`src/rtl/axi4_lite_pkg.sv`:
```
// Shared AXI4-Lite definitions: FSM state encodings and response codes.
package axi4_lite_pkg;

    typedef enum logic {WrIdle, WrResp} wr_state_e;
    typedef enum logic {RdIdle, RdData} rd_state_e;

    localparam logic [1:0] RESP_OKAY   = 2'b00;
    localparam logic [1:0] RESP_SLVERR = 2'b10;

endpackage

```
`src/rtl/axi4_lite_wstrb_merge.sv`:
```
// Byte-enable merge: each strobed byte takes new write data, the rest keep the old value.
module axi4_lite_wstrb_merge #(
    parameter int unsigned DataWidth = 32
) (
    input  logic [DataWidth-1:0]   old_i,
    input  logic [DataWidth-1:0]   wdata_i,
    input  logic [DataWidth/8-1:0] wstrb_i,
    output logic [DataWidth-1:0]   merged_o
);

    always_comb begin
        merged_o = old_i;
        for (int b = 0; b < DataWidth / 8; b++) begin
            if (wstrb_i[b]) begin
                merged_o[b*8 +: 8] = wdata_i[b*8 +: 8];
            end
        end
    end

endmodule

```
`src/rtl/axi4_lite_regbank.sv`:
```
// AXI4-Lite slave register bank with independent AW/W capture and concurrent read/write FSMs.
// Define AXI4_LITE_REGBANK_SLVERR_EN to answer out-of-range accesses with SLVERR instead of OKAY.
module axi4_lite_regbank
    import axi4_lite_pkg::*;
#(
    parameter logic [31:0] C_BASEADDR         = 32'h40000000,
    parameter int unsigned C_S_AXI_ADDR_WIDTH = 32,
    parameter int unsigned C_S_AXI_DATA_WIDTH = 32,
    parameter int unsigned C_NUM_REGS         = 16,
    parameter logic [63:0] C_RESET_VALUE      = 64'h0
) (
    input  logic                                       S_AXI_ACLK,
    input  logic                                       S_AXI_ARESET,
    input  logic [C_S_AXI_ADDR_WIDTH-1:0]              S_AXI_AWADDR,
    input  logic                                       S_AXI_AWVALID,
    output logic                                       S_AXI_AWREADY,
    input  logic [C_S_AXI_DATA_WIDTH-1:0]              S_AXI_WDATA,
    input  logic [C_S_AXI_DATA_WIDTH/8-1:0]            S_AXI_WSTRB,
    input  logic                                       S_AXI_WVALID,
    output logic                                       S_AXI_WREADY,
    output logic [1:0]                                 S_AXI_BRESP,
    output logic                                       S_AXI_BVALID,
    input  logic                                       S_AXI_BREADY,
    input  logic [C_S_AXI_ADDR_WIDTH-1:0]              S_AXI_ARADDR,
    input  logic                                       S_AXI_ARVALID,
    output logic                                       S_AXI_ARREADY,
    output logic [C_S_AXI_DATA_WIDTH-1:0]              S_AXI_RDATA,
    output logic [1:0]                                 S_AXI_RRESP,
    output logic                                       S_AXI_RVALID,
    input  logic                                       S_AXI_RREADY,
    output logic [C_NUM_REGS*C_S_AXI_DATA_WIDTH-1:0]   reg_out,
    output logic [C_NUM_REGS-1:0]                      reg_wr_stb,
    output logic [C_NUM_REGS-1:0]                      reg_rd_stb
);

    localparam int unsigned AW       = C_S_AXI_ADDR_WIDTH;
    localparam int unsigned DW       = C_S_AXI_DATA_WIDTH;
    localparam int unsigned SW       = DW / 8;
    localparam int unsigned ADDR_LSB = $clog2(SW);
    localparam int unsigned IDX_W    = (C_NUM_REGS > 1) ? $clog2(C_NUM_REGS) : 1;

    localparam logic [AW-1:0] BASE    = AW'(C_BASEADDR);
    localparam logic [AW-1:0] NREGS   = AW'(C_NUM_REGS);
    localparam logic [DW-1:0] RST_VAL = DW'(C_RESET_VALUE);
`ifdef AXI4_LITE_REGBANK_SLVERR_EN
    localparam logic [1:0] RESP_OOR = RESP_SLVERR;
`else
    localparam logic [1:0] RESP_OOR = RESP_OKAY;
`endif

    // Addresses below the base wrap to huge indices and so fall out of range.
    function automatic logic [AW-1:0] addr_to_idx(input logic [AW-1:0] addr);
        return (addr - BASE) >> ADDR_LSB;
    endfunction

    wr_state_e wr_state_q, wr_state_d;
    rd_state_e rd_state_q, rd_state_d;

    logic              aw_held_q, w_held_q;
    logic [AW-1:0]     aw_addr_q;
    logic [DW-1:0]     w_data_q;
    logic [SW-1:0]     w_strb_q;
    logic [DW-1:0]     regs_q [C_NUM_REGS];
    logic [1:0]        bresp_q, rresp_q;
    logic [DW-1:0]     rdata_q;
    logic [C_NUM_REGS-1:0] wr_stb_q, rd_stb_q;

    logic              aw_hs, w_hs, ar_hs, wr_commit;
    logic [AW-1:0]     wr_addr, wr_idx_full, rd_idx_full;
    logic [DW-1:0]     wr_data, merged;
    logic [SW-1:0]     wr_strb;
    logic [IDX_W-1:0]  wr_idx, rd_idx;
    logic              wr_in_range, rd_in_range;

    assign S_AXI_AWREADY = !S_AXI_ARESET && (wr_state_q == WrIdle) && !aw_held_q;
    assign S_AXI_WREADY  = !S_AXI_ARESET && (wr_state_q == WrIdle) && !w_held_q;
    assign S_AXI_ARREADY = !S_AXI_ARESET && (rd_state_q == RdIdle);
    assign S_AXI_BVALID  = (wr_state_q == WrResp);
    assign S_AXI_RVALID  = (rd_state_q == RdData);
    assign S_AXI_BRESP   = bresp_q;
    assign S_AXI_RRESP   = rresp_q;
    assign S_AXI_RDATA   = rdata_q;
    assign reg_wr_stb    = wr_stb_q;
    assign reg_rd_stb    = rd_stb_q;

    assign aw_hs = S_AXI_AWVALID && S_AXI_AWREADY;
    assign w_hs  = S_AXI_WVALID && S_AXI_WREADY;
    assign ar_hs = S_AXI_ARVALID && S_AXI_ARREADY;

    // Commit on the later handshake edge, taking the live channel for whichever is not yet held.
    assign wr_addr   = aw_held_q ? aw_addr_q : S_AXI_AWADDR;
    assign wr_data   = w_held_q ? w_data_q : S_AXI_WDATA;
    assign wr_strb   = w_held_q ? w_strb_q : S_AXI_WSTRB;
    assign wr_commit = (wr_state_q == WrIdle) && (aw_held_q || aw_hs) && (w_held_q || w_hs);

    assign wr_idx_full = addr_to_idx(wr_addr);
    assign wr_in_range = wr_idx_full < NREGS;
    assign wr_idx      = wr_idx_full[IDX_W-1:0];
    assign rd_idx_full = addr_to_idx(S_AXI_ARADDR);
    assign rd_in_range = rd_idx_full < NREGS;
    assign rd_idx      = rd_idx_full[IDX_W-1:0];

    axi4_lite_wstrb_merge #(
        .DataWidth (DW)
    ) u_wstrb_merge (
        .old_i    (regs_q[wr_idx]),
        .wdata_i  (wr_data),
        .wstrb_i  (wr_strb),
        .merged_o (merged)
    );

    for (genvar i = 0; i < C_NUM_REGS; i++) begin : g_reg_out
        assign reg_out[i*DW +: DW] = regs_q[i];
    end

    always_comb begin
        wr_state_d = wr_state_q;
        case (wr_state_q)
            WrIdle:  if (wr_commit) wr_state_d = WrResp;
            WrResp:  if (S_AXI_BREADY) wr_state_d = WrIdle;
            default: wr_state_d = WrIdle;
        endcase
    end

    always_comb begin
        rd_state_d = rd_state_q;
        case (rd_state_q)
            RdIdle:  if (ar_hs) rd_state_d = RdData;
            RdData:  if (S_AXI_RREADY) rd_state_d = RdIdle;
            default: rd_state_d = RdIdle;
        endcase
    end

    always_ff @(posedge S_AXI_ACLK) begin
        if (S_AXI_ARESET) begin
            wr_state_q <= WrIdle;
            rd_state_q <= RdIdle;
            aw_held_q  <= 1'b0;
            w_held_q   <= 1'b0;
            aw_addr_q  <= '0;
            w_data_q   <= '0;
            w_strb_q   <= '0;
            bresp_q    <= RESP_OKAY;
            rresp_q    <= RESP_OKAY;
            rdata_q    <= '0;
            wr_stb_q   <= '0;
            rd_stb_q   <= '0;
            for (int i = 0; i < C_NUM_REGS; i++) begin
                regs_q[i] <= RST_VAL;
            end
        end else begin
            wr_state_q <= wr_state_d;
            rd_state_q <= rd_state_d;
            wr_stb_q   <= '0;
            rd_stb_q   <= '0;

            if (wr_commit) begin
                aw_held_q <= 1'b0;
                w_held_q  <= 1'b0;
                bresp_q   <= wr_in_range ? RESP_OKAY : RESP_OOR;
                if (wr_in_range) begin
                    regs_q[wr_idx]   <= merged;
                    wr_stb_q[wr_idx] <= 1'b1;
                end
            end else begin
                if (aw_hs) begin
                    aw_held_q <= 1'b1;
                    aw_addr_q <= S_AXI_AWADDR;
                end
                if (w_hs) begin
                    w_held_q <= 1'b1;
                    w_data_q <= S_AXI_WDATA;
                    w_strb_q <= S_AXI_WSTRB;
                end
            end

            // Reads sample regs_q before this edge's write lands, so a colliding read sees old data.
            if (ar_hs) begin
                rdata_q <= rd_in_range ? regs_q[rd_idx] : '0;
                rresp_q <= rd_in_range ? RESP_OKAY : RESP_OOR;
                if (rd_in_range) begin
                    rd_stb_q[rd_idx] <= 1'b1;
                end
            end
        end
    end

endmodule

```
`config.mk`:
```
export PLATFORM = ihp-sg13g2
export DESIGN_NAME = axi4_lite_regbank
export DESIGN_NICKNAME = d
export VERILOG_FILES = /design/src/rtl/axi4_lite_pkg.sv /design/src/rtl/axi4_lite_wstrb_merge.sv /design/src/rtl/axi4_lite_regbank.sv
export SDC_FILE = /design/constraint.sdc
export NUM_CORES = 1
export LEC_CHECK = 0
export ABC_AREA = 1
export ABC_CLOCK_PERIOD_IN_PS = 1500
export BUFFER_PORTS_ARGS = -buffer_cell sg13g2_buf_2
export CAP_MARGIN = 20
export CORE_MARGIN = 22
export CORE_UTILIZATION = 55
export DETAILED_ROUTE_END_ITERATION = 7
export PLACE_DENSITY = 0.8
export SLEW_MARGIN = 20
export SYNTH_ARGS = -nofsm -noshare
export SYNTH_HDL_FRONTEND = slang
export SYNTH_SLANG_ARGS = --single-unit
```
`constraint.sdc`:
```
create_clock -name S_AXI_ACLK -period 1.5 [get_ports S_AXI_ACLK]
set_input_delay 0.225 -clock S_AXI_ACLK [delete_from_list [all_inputs] [get_ports S_AXI_ACLK]]
set_output_delay 0.225 -clock S_AXI_ACLK [all_outputs]
set_load 0.1 [all_outputs]
```
==> summary.md, run 1 <==
| Metric | Value |
|---|---|
| Synth warnings | 1 |
| Row cnt | 89 |
| Flop pwr share | 55.2% |
| CTS Buf Count | 98 |
| Net Sw Frac | 17.2% |
| Slew Limit Fails | 0 |
| Commonest cells after routing, fill and taps aside | nand2_2, buf_2, tiehi, dfrbpq_1, nand3_1 |
| Post-synth cell types | 31 |
| Starting Density | 55.4% |
| Clock Skew | 0.0117 ns |
| WP depth | 17 |
| Reg2reg end | regs_q[5][19] |
| Drt total wl | 185,000 um |
| Final Core Density | 74.5% |
| CP Class | reg -> reg |
| Clock Latency Late Sink | 0.35 ns |
| Worst R2R Setup Slack | -0.15 ns |
| DR WL/cell | 33.8 um |
| Final nets | 5,560 |
| Crit path capture | regs_q[5][19] |
| Largest net degree at the start of global routing | 17 |
| Total Routing Usage GR | 15.9% |
| CP top delay family | simple AND/OR/NAND/NOR gates |
| Final min period | 1.65 ns |
| Area after DPL | 78,400 um2 |
| Slew @ Worst Pin | 0.403 ns |
| CP max FO | 8 |
| Comb pwr share | 6.4% |
| FF+latch count, synth | 646 |
| Syn-to-layout area delta | 34.5% |
| Layout fillers | 4,897 |
| GRT overflow | 0 |
| Critical Path Source | aw_held_q |
| Tap Cells | 0 |
| Worst IR Drop VDD | 14,700 uV |
| Worst reg2reg path depth | 17 |
| Vias | 32,000 |
| Critical Path End Type | register |
| Clock power frac | 38.4% |
| I/O pin count | 692 |
| I/O Buffers | 683 |
| Root buffer selected by CTS | buf_16 |
| GPL Wtd Cong | 0.630 |
| Dpl cells | 5,323 |
| Detailed Routing Iterations Pass 1 | 5 |
| Clk slew on worst S/H paths | 0.02 ns |
| Critical Path AT | 1.88 ns |
| Final hold vios | 0 |
| Critical path cell sequence | buf_8, inv_8, nor2_2, nand2_2, nor2_2, nand2_2, nand2_2, nand2_2, nor2_2, buf_8, buf_16, buf_16, nand3_1, buf_8, inv_16, nand2_2, nand2_2 |
| Mapped Area | 63,000 um2 |
| Hold Crit Class | in -> reg |
| Static leakage | 2590 nW |
| RR Startpoint | aw_held_q |
| Startpoint type of the worst setup path | register |
| CTS sink cnt | 646 |
| Sequential area share after synthesis | 50.3% |
| TritonCTS clock tree | done |
| # DRC | 0 |
| RSZ-0062 raised after global routing | yes |
| Fmax | 606 MHz |
| H-Tree Depth | 4 |
| PD cells | 504 nW/um2 |
| Share of layout cells above drive strength 1 | 42.1% |
| Final worst setup slack | -0.149 ns |
| Max Buffers Root-to-Sink | 3 |
| WP buf/inv | 7 |
| DIE AREA | 146,000 um2 |
| WP data required | 1.73 ns |
| Slowest CP cell | dfrbpq_1 |
| Status | finished, violations left |
| Die Wd | 382 um |
| Final Cell Area | 84,700 um2 |
| Commonest non-fill, non-tap cell in the layout | nand2_2 |
| Mean Syn Cell Area | 17.2 um2 |
| Initial antenna violation count | 0 |
| Setup violations, final | 504 |
| Fin crit share | 110% |
| Violated checks | max-fanout violations, negative setup slack |
| Detail Route Antenna Nets | 0 |
| Total of max-cap violations | 0 |
| Max incr delay on CP | 0.18 ns |
| P_sw | 7.34 mW |
| Internal power | 35.4 mW |
| Most common cell on crit path | nand2_2 |
| Core footprint | 114,000 um2 |
| Die Ht | 382 um |
| Layout Cells excl Fill | 5,467 |
| Max-fanout violation count | 1 |
| N_diodes | 0 |
| Via-to-Cell Ratio | 5.85 |
| DR iter-0 viols | 2,370 |
| Post-synthesis cell count | 3,668 |
| First-pass GRT wire length | 263,000 um |
| Rel. slew slack | 83.9% |
| DP Wirelength | 149,000 um |
| Vias in the first global route | 31,300 |
per-stage QoR:
step / setup TNS, ns / power, mW / setup slack, ns / hold WS (ns)
global route: -88.58 / 43.5 / -0.267 / 0.0410
floorplan: -11.58 / 25.2 / -0.124 / 0.266
finish: -37.46 / 42.7 / -0.149 / 0.0956
detailed placement: -66.10 / 26.4 / -0.248 / 0.280
global placement: -64.21 / 26.3 / -0.251 / 0.275
CTS: -45.48 / 42.6 / -0.157 / 0.0287
power by group through the flow:
| stage | logic, mW | registers (mW) | clock network [mW] |
|---|---|---|---|
| 2_1_floorplan | 1.41 | 23.8 | 0 |
| 3_3_place_gp | 2.60 | 23.7 | 0 |
| 3_5_place_dp | 2.64 | 23.8 | 0 |
| 4_1_cts | 2.67 | 23.6 | 16.4 |
| 5_1_grt | 2.95 | 23.6 | 17.0 |
| 6_report | 2.75 | 23.6 | 16.4 |
worst min-delay path: cells and delay by family:
kind / cells / cell delay, ns
AOI/OAI and AO/OA: 2 / 0.12
buffers and inverters: 1 / 0.06
worst min path at each step:
stage                                start       endpoint  slack (ns)  cells past startpoint
after detailed placement     aw_addr_q[17]  aw_addr_q[17]        0.28                      2
after CTS                   S_AXI_WDATA[7]    w_data_q[7]        0.03                      3
final                      S_AXI_WDATA[14]   w_data_q[14]         0.1                      3
after global routing      S_AXI_AWADDR[28]  aw_addr_q[28]        0.04                      3
after floorplan              aw_addr_q[15]  aw_addr_q[15]        0.27                      2
after global placement         w_strb_q[2]    w_strb_q[2]        0.27                      2
sequential cells by signal (all words and copies together), names as in the netlist:
signal        count
S_AXI_RDATA      32
w_strb_q          4
w_data_q         32
S_AXI_RVALID      1
S_AXI_BVALID      1
aw_addr_q        30
aw_held_q         1
reg_wr_stb       16
regs_q          512
w_held_q          1
reg_rd_stb       16
timing repair:
item,CTS,global route
setup buffers,20,11
hold buffers,1,0
gates resized for setup,80,32
pin swaps,141,40
hold endpoints to repair,1,0
endpoints found under the setup margin,513,529
routing by layer:
metal / up-vias / GRT usage (%) / wire (um)
Metal2: 14800 / 38.8 / 91500
Metal5: - / 0 / 142
Metal1: 15700 / - / -
Metal4: 22 / 0.957 / 11100
Metal3: 1386 / 25.3 / 82300
final cells by class:
cell class / instances / area (um2) / share of cell area [%]
timing repair buffer: 1364 / 15600 / 18.4
sequential: 646 / 31700 / 37.4
clock buffer: 113 / 5130 / 6.05
inverter: 148 / 2620 / 3.09
multi-input combinational: 2545 / 25000 / 29.5
tie: 650 / 4720 / 5.57
clock inverter: 1 / 7.26 / 0.00857
cell usage after synthesis, drive strengths merged:
library cell	number	area (um2)
nand2	1163	12000
dfrbpq	646	31600
nand3	580	5260
buf	327	3870
a21oi	266	2450
a22oi	256	2780
nor2	173	1350
inv	148	2620
o21ai	68	617
and2	17	154
nor3	6	61.7
a21o	4	50.8
nor2b	4	36.3
nand2b	3	27.2
nor4	3	43.5
nand3b	1	12.7
or4	1	14.5
tiehi	1	7.26
tielo	1	7.26
logic make-up after synthesis:
logic type	after synthesis	share of synthesized area, %
AOI/OAI and AO/OA	594	9.35
buffers and inverters	475	10.3
DFF	646	50.3
other	2	0.0230
and+or+nand+nor	1951	30.1
Note: power is estimated with default switching activity, not from simulation.
==> run 2: changes to the inputs <==
- ABC_AREA: 1 -> unset
- PLACE_DENSITY: 0.8 -> 0.81
==> run 2 against run 1 <==
Largest power group unchanged. Sequential power about the same. Cell area down 6.0%. Register-to-register slack worse by 0.11 ns. Flip-flop and latch count unchanged. Core utilization decreased by 1.1 points. Critical path depth fell by 8. Clock skew about the same. Via count shrank 20%. The run still ends with max-fanout violations, negative setup slack unresolved.
==> summary.md, run 2 <==
| Metric | Value |
|---|---|
| CP max FO | 8 |
| WP data required | 1.73 ns |
| Post-synthesis cell count | 2,684 |
| Violated checks | max-fanout violations, negative setup slack |
| Fmax | 568 MHz |
| I/O pin count | 692 |
| Starting Density | 55.2% |
| Initial antenna violation count | 4 |
| Rel. slew slack | 87.2% |
| Core footprint | 108,000 um2 |
| DR iter-0 viols | 1,628 |
| Slew @ Worst Pin | 0.321 ns |
| Critical path cell sequence | nor4_2, nand4_1, a221oi_1, buf_8, buf_16, buf_2, nand4_1, buf_8, mux2_1 |
| Critical Path End Type | register |
| TritonCTS clock tree | done |
| Clk slew on worst S/H paths | 0.03 ns |
| Largest net degree at the start of global routing | 17 |
| Share of layout cells above drive strength 1 | 25.7% |
| Critical Path AT | 1.99 ns |
| Detailed Routing Iterations Pass 1 | 5 |
| Startpoint type of the worst setup path | register |
| Die Ht | 374 um |
| FF/Latch Area | 31,700 um2 |
| Total Routing Usage GR | 15.1% |
| Metal4 Usage GRT | 0.978% |
| Total of max-cap violations | 0 |
| Tap Cells | 0 |
| Synth warnings | 1 |
| Layout Cells excl Fill | 4,304 |
| Max-fanout violation count | 1 |
| Slew Limit Fails | 0 |
| Drt total wl | 166,000 um |
| Die Wd | 374 um |
| DR WL/cell | 38.7 um |
| Area of the multi-input gates | 24,900 um2 |
| Max FFs per register | 512 |
| Final hold vios | 0 |
| FF+latch count, synth | 646 |
| DP Wirelength | 130,000 um |
| CP top delay family | simple AND/OR/NAND/NOR gates |
| Clock Latency Late Sink | 0.35 ns |
| H-Tree Depth | 4 |
| Commonest non-fill, non-tap cell in the layout | buf_2 |
| Detail Route Antenna Nets | 0 |
| Area leader, netlist | dfrbpq_1 |
| Layout fillers | 4,371 |
| GPL Wtd Cong | 0.622 |
| Most used routing layer | Metal2 |
| Top reg by flops | regs_q |
| RSZ-0062 raised after global routing | yes |
| Row cnt | 87 |
| WP buf/inv | 4 |
| DIE AREA | 140,000 um2 |
| Commonest cells after routing, fill and taps aside | buf_2, tiehi, dfrbpq_1, mux2_1, nor2b_1 |
| Root buffer selected by CTS | buf_16 |
| Vias in the first global route | 25,800 |
| Syn-to-layout area delta | 33.0% |
| Max Buffers Root-to-Sink | 3 |
| GRT overflow | 0 |
| PD cells | 530 nW/um2 |
| Clock Skew | 0.0118 ns |
| CP Class | reg -> reg |
| Mean Syn Cell Area | 22.3 um2 |
| Vias | 25,600 |
| Final nets | 4,396 |
| Setup violations, final | 528 |
| Post-synth cell types | 32 |
| Ranking of synthesized cells by area | dfrbpq_1, mux2_1, mux4_1 |
| Worst IR Drop VDD | 16,000 uV |
| Commonest cells post-synth | dfrbpq_1, mux2_1, nor2b_1 |
| I/O Buffers | 683 |
| Static leakage | 2470 nW |
| CTS sink cnt | 646 |
| First-pass GRT wire length | 231,000 um |
| Metal3 usage | 24.0% |
| Final worst setup slack | -0.260 ns |
| Sequential area share after synthesis | 52.8% |
| CTS Buf Count | 98 |
| Max incr delay on CP | 0.24 ns |
| Via-to-Cell Ratio | 5.94 |
| # DRC | 0 |
| Total Power | 42.2 mW |
| GR Util Metal2 | 36.8% |
| Fin crit share | 117% |
| Slowest CP cell | a221oi_1 |
| Most common cell in the synthesized netlist | dfrbpq_1 |
| Top-area cell type share of the netlist area | 52.8% |
| Final min period | 1.76 ns |
| Dpl cells | 4,169 |
| Mapped Area | 59,900 um2 |
| Hold Crit Class | in -> reg |
| Most used DFF post-synth | dfrbpq_1 |
| Status | finished, violations left |
run 2: cell types whose count changed after synthesis, moves of 103 or more:
cell	change
a21oi_1	-189
mux2_1	+548
buf_1	+103
a22oi_1	-224
nor2b_1	+510
nand3_1	-575
nand2_2	-974
mux4_1	+160
nor2_1	-124
run 2: worst min-delay path, cell delays in order:
cell     delay [ns]
buf_2          0.06
nand2_1        0.03
a21oi_1        0.05
run 2: logic make-up after synthesis:
family,count (synthesis),share of synthesized area (%)
other cells,2,0.0242
buf+inv,382,5.93
compound gates,114,1.85
mux,708,26.8
flops,646,52.8
simple gates,832,12.6
run 2: metrics by stage:
stage / utilization (%) / hold WS, ns / instance area, um2 / TNS [ns] / setup slack [ns]
after detailed placement: 67.7 / 0.289 / 73400 / -150.66 / -0.362
after global routing: 73.4 / -0.0130 / 79600 / -147.17 / -0.360
after floorplan: - / 0.274 / 64900 / -11.31 / -0.243
after global placement: 67.7 / 0.280 / 73400 / -142.82 / -0.363
final: 73.4 / 0.0578 / 79600 / -98.50 / -0.260
after CTS: 72.9 / 0.00146 / 79100 / -78.78 / -0.201
run 2: layer usage:
metal	vias up	routed length, um
Metal5	-	108
Metal4	16	8140
Metal3	880	73800
Metal2	12100	84500
Metal1	12600	-
run 2: final cells by class:
cell class / instances / share of cell area, %
antenna: 1 / 0.00684
clock buffer: 113 / 6.44
clock inverter: 1 / 0.00912
inverter: 57 / 0.390
multi-input combinational: 1654 / 31.3
sequential: 646 / 39.8
tie: 650 / 5.92
timing repair buffer: 1182 / 16.2
run 2: final timing paths:
kind	startpoint	end	slack (ns)	cells past startpoint
worst max register to register	aw_held_q	regs_q[0][21]	-0.26	9
worst max-delay path	aw_held_q	regs_q[0][21]	-0.26	9
worst min-delay path	S_AXI_WDATA[23]	w_data_q[23]	0.06	3
worst min register to register	w_data_q[29]	w_data_q[29]	0.29	2
run 2: repair_timing:
action                                  in CTS  in global routing
resized for setup                           49                 51
endpoints found under the setup margin     529                554
hold buffers                                 3                  1
endpoints found under the hold margin        3                  1
setup buffers                               21                  5
pin swaps                                   45                 17
run 2: report_power, final:
part / switching [mW] / internal [mW]
registers: 0.0338 / 23.4
clock network: 5.42 / 10.9
logic: 1.33 / 1.06
total: 6.79 / 35.4
==> run 3: changes to the inputs <==
- PLACE_DENSITY: 0.81 -> 0.86
==> run 3 against run 2 <==
Hold slack improved by 0.0098 ns. Die area is the same. Clock skew shrank 0.0026 ns. Total power grew 0.14%. Critical path depth grew 1. Clock power about the same. The flow still finishes with violations (max-fanout violations, negative setup slack). Combinational power about the same. Sequential power about the same. Sequential share of layout area up 0.28 points. Flip-flop and latch count is the same. Worst setup slack better by 0.0092 ns. Cell area is 0.71% lower.
==> summary.md, run 3 (synthesized netlist as in run 2, its figures left out) <==
| Metric | Value |
|---|---|
| Status | finished, violations left |
| Violated checks | max-fanout violations, negative setup slack |
| Max FFs per register | 512 |
| CP max FO | 8 |
| CTS sink cnt | 646 |
| Critical Path AT | 1.97 ns |
| FF/Latch Area | 31,700 um2 |
| WP data required | 1.72 ns |
| Worst hold path depth | 3 |
| Fmax | 571 MHz |
| Slew @ Worst Pin | 0.305 ns |
| I/O pin count | 692 |
| Tap Cells | 0 |
| WL Metal4 | 9650 um |
| Total Power | 42.3 mW |
| Area of the multi-input gates | 24,900 um2 |
| Max-fanout violation count | 1 |
| First-pass GRT wire length | 237,000 um |
| GRT overflow | 0 |
| Vias in the first global route | 26,100 |
| Worst IR Drop VDD | 13,000 uV |
| PD cells | 535 nW/um2 |
| Clock Latency Late Sink | 0.35 ns |
| Starting Density | 55.2% |
| # DRC | 0 |
| Worst-case setup slack after placement | -0.401 ns |
| Internal power | 35.4 mW |
| Commonest cells after routing, fill and taps aside | buf_2, tiehi, dfrbpq_1, mux2_1, nor2b_1 |
| Clock Skew | 0.00914 ns |
| Final worst setup slack | -0.251 ns |
| Startpoint type of the worst setup path | register |
| Via-to-Cell Ratio | 6.08 |
| Critical Path Source | aw_held_q |
| GPL Wtd Cong | 0.617 |
| Hold Crit Class | in -> reg |
| Detailed Routing Iterations Pass 1 | 5 |
| I/O Buffers | 683 |
| Share of layout cells above drive strength 1 | 25.5% |
| DIE AREA | 140,000 um2 |
| Fin crit share | 117% |
| Final min period | 1.75 ns |
| Routed wl Metal3 | 76,300 um |
| Max Buffers Root-to-Sink | 3 |
| Top reg by flops | regs_q |
| Rel. slew slack | 87.8% |
| Setup violations, final | 533 |
| Critical Path End Type | register |
| Static leakage | 2530 nW |
| Routed Metal2 length | 85,000 um |
| Total of max-cap violations | 0 |
| Drt total wl | 171,000 um |
| Detail Route Antenna Nets | 0 |
| Syn-to-layout area delta | 32.0% |
| DR WL/cell | 39.7 um |
| CP Class | reg -> reg |
| Final nets | 4,403 |
| P_sw | 6.88 mW |
| Row cnt | 87 |
| Die Wd | 374 um |
| Die Ht | 374 um |
| Worst R2R Setup Slack | -0.25 ns |
| Initial antenna violation count | 1 |
| Clock power frac | 38.8% |
| Net Sw Frac | 16.3% |
| Flop pwr share | 55.5% |
| TritonCTS clock tree | done |
| Hold path start | S_AXI_WDATA[20] |
| Final hold vios | 0 |
| Vias | 26,200 |
| Core footprint | 108,000 um2 |
| RSZ-0062 raised after global routing | yes |
| Layout fillers | 4,208 |
| Clk slew on worst S/H paths | 0.03 ns |
| DR iter-0 viols | 1,947 |
| Slew Limit Fails | 0 |
| Worst reg2reg path depth | 10 |
| Largest net degree at the start of global routing | 17 |
| RR Startpoint | aw_held_q |
| Root buffer selected by CTS | buf_16 |
| Comb pwr share | 5.6% |
| Total Routing Usage GR | 15.5% |
| DP Wirelength | 131,000 um |
| Commonest non-fill, non-tap cell in the layout | buf_2 |
| CTS Buf Count | 98 |
| H-Tree Depth | 4 |
-- run 3: what timing repair did --
item                                   4_1_cts  5_1_grt
endpoints found under the hold margin        5        3
pin swaps                                   47       22
hold buffers                                 5        3
setup buffers                                9       13
setup endpoints to repair                  554      571
resized for setup                           50       25
-- run 3: area by class of cell --
cell class	count	share of cell area, %
sequential	646	40.0
multi-input combinational	1654	31.5
timing repair buffer	1189	15.6
clock buffer	113	6.48
tie	650	5.97
inverter	57	0.395
clock inverter	1	0.00918
antenna	1	0.00689
-- run 3: power by group through the flow --
stage          registers [mW]  clock network [mW]  logic, mW
2_1_floorplan            23.7                   0       1.47
3_3_place_gp             23.7                   0       2.20
3_5_place_dp             23.7                   0       2.22
4_1_cts                  23.5                16.4       2.27
5_1_grt                  23.5                17.0       2.52
6_report                 23.5                16.4       2.38
-- run 3: per-layer routing --
layer	global-route usage, %	vias up	share of wire, %
Metal2	37.5	12600	50
Metal4	1.27	23	5.6
Metal3	24.5	1011	45
Metal5	0	-	0.060
Metal1	-	12600	-
-- run 3: path summary, 6_finish.rpt --
check | endpoint
min | w_data_q[20]
max reg2reg | regs_q[4][22]
min reg2reg | w_data_q[29]
max | regs_q[4][22]
-- run 3: critical path: stages (launching register included) --
cell,delay (ns)
dfrbpq_2,0.22
buf_2,0.14
buf_2,0.12
nand2b_1,0.12
o21ai_1,0.12
buf_2,0.12
and3_1,0.16
buf_2,0.13
nand4_1,0.20
buf_8,0.15
mux2_1,0.15
-- run 3: per-stage QoR --
stage	hold WS (ns)	area [um2]	TNS [ns]	utilization, %	instances
finish	0.0676	79100	-92.71	72.9	4311
global route	0.00154	79100	-159.69	72.9	4311
CTS	0.000835	78700	-87.61	72.6	4294
floorplan	0.274	64900	-11.31	-	3332
global placement	0.279	73100	-107.13	67.4	4166
detailed placement	0.287	73100	-148.99	67.4	4166
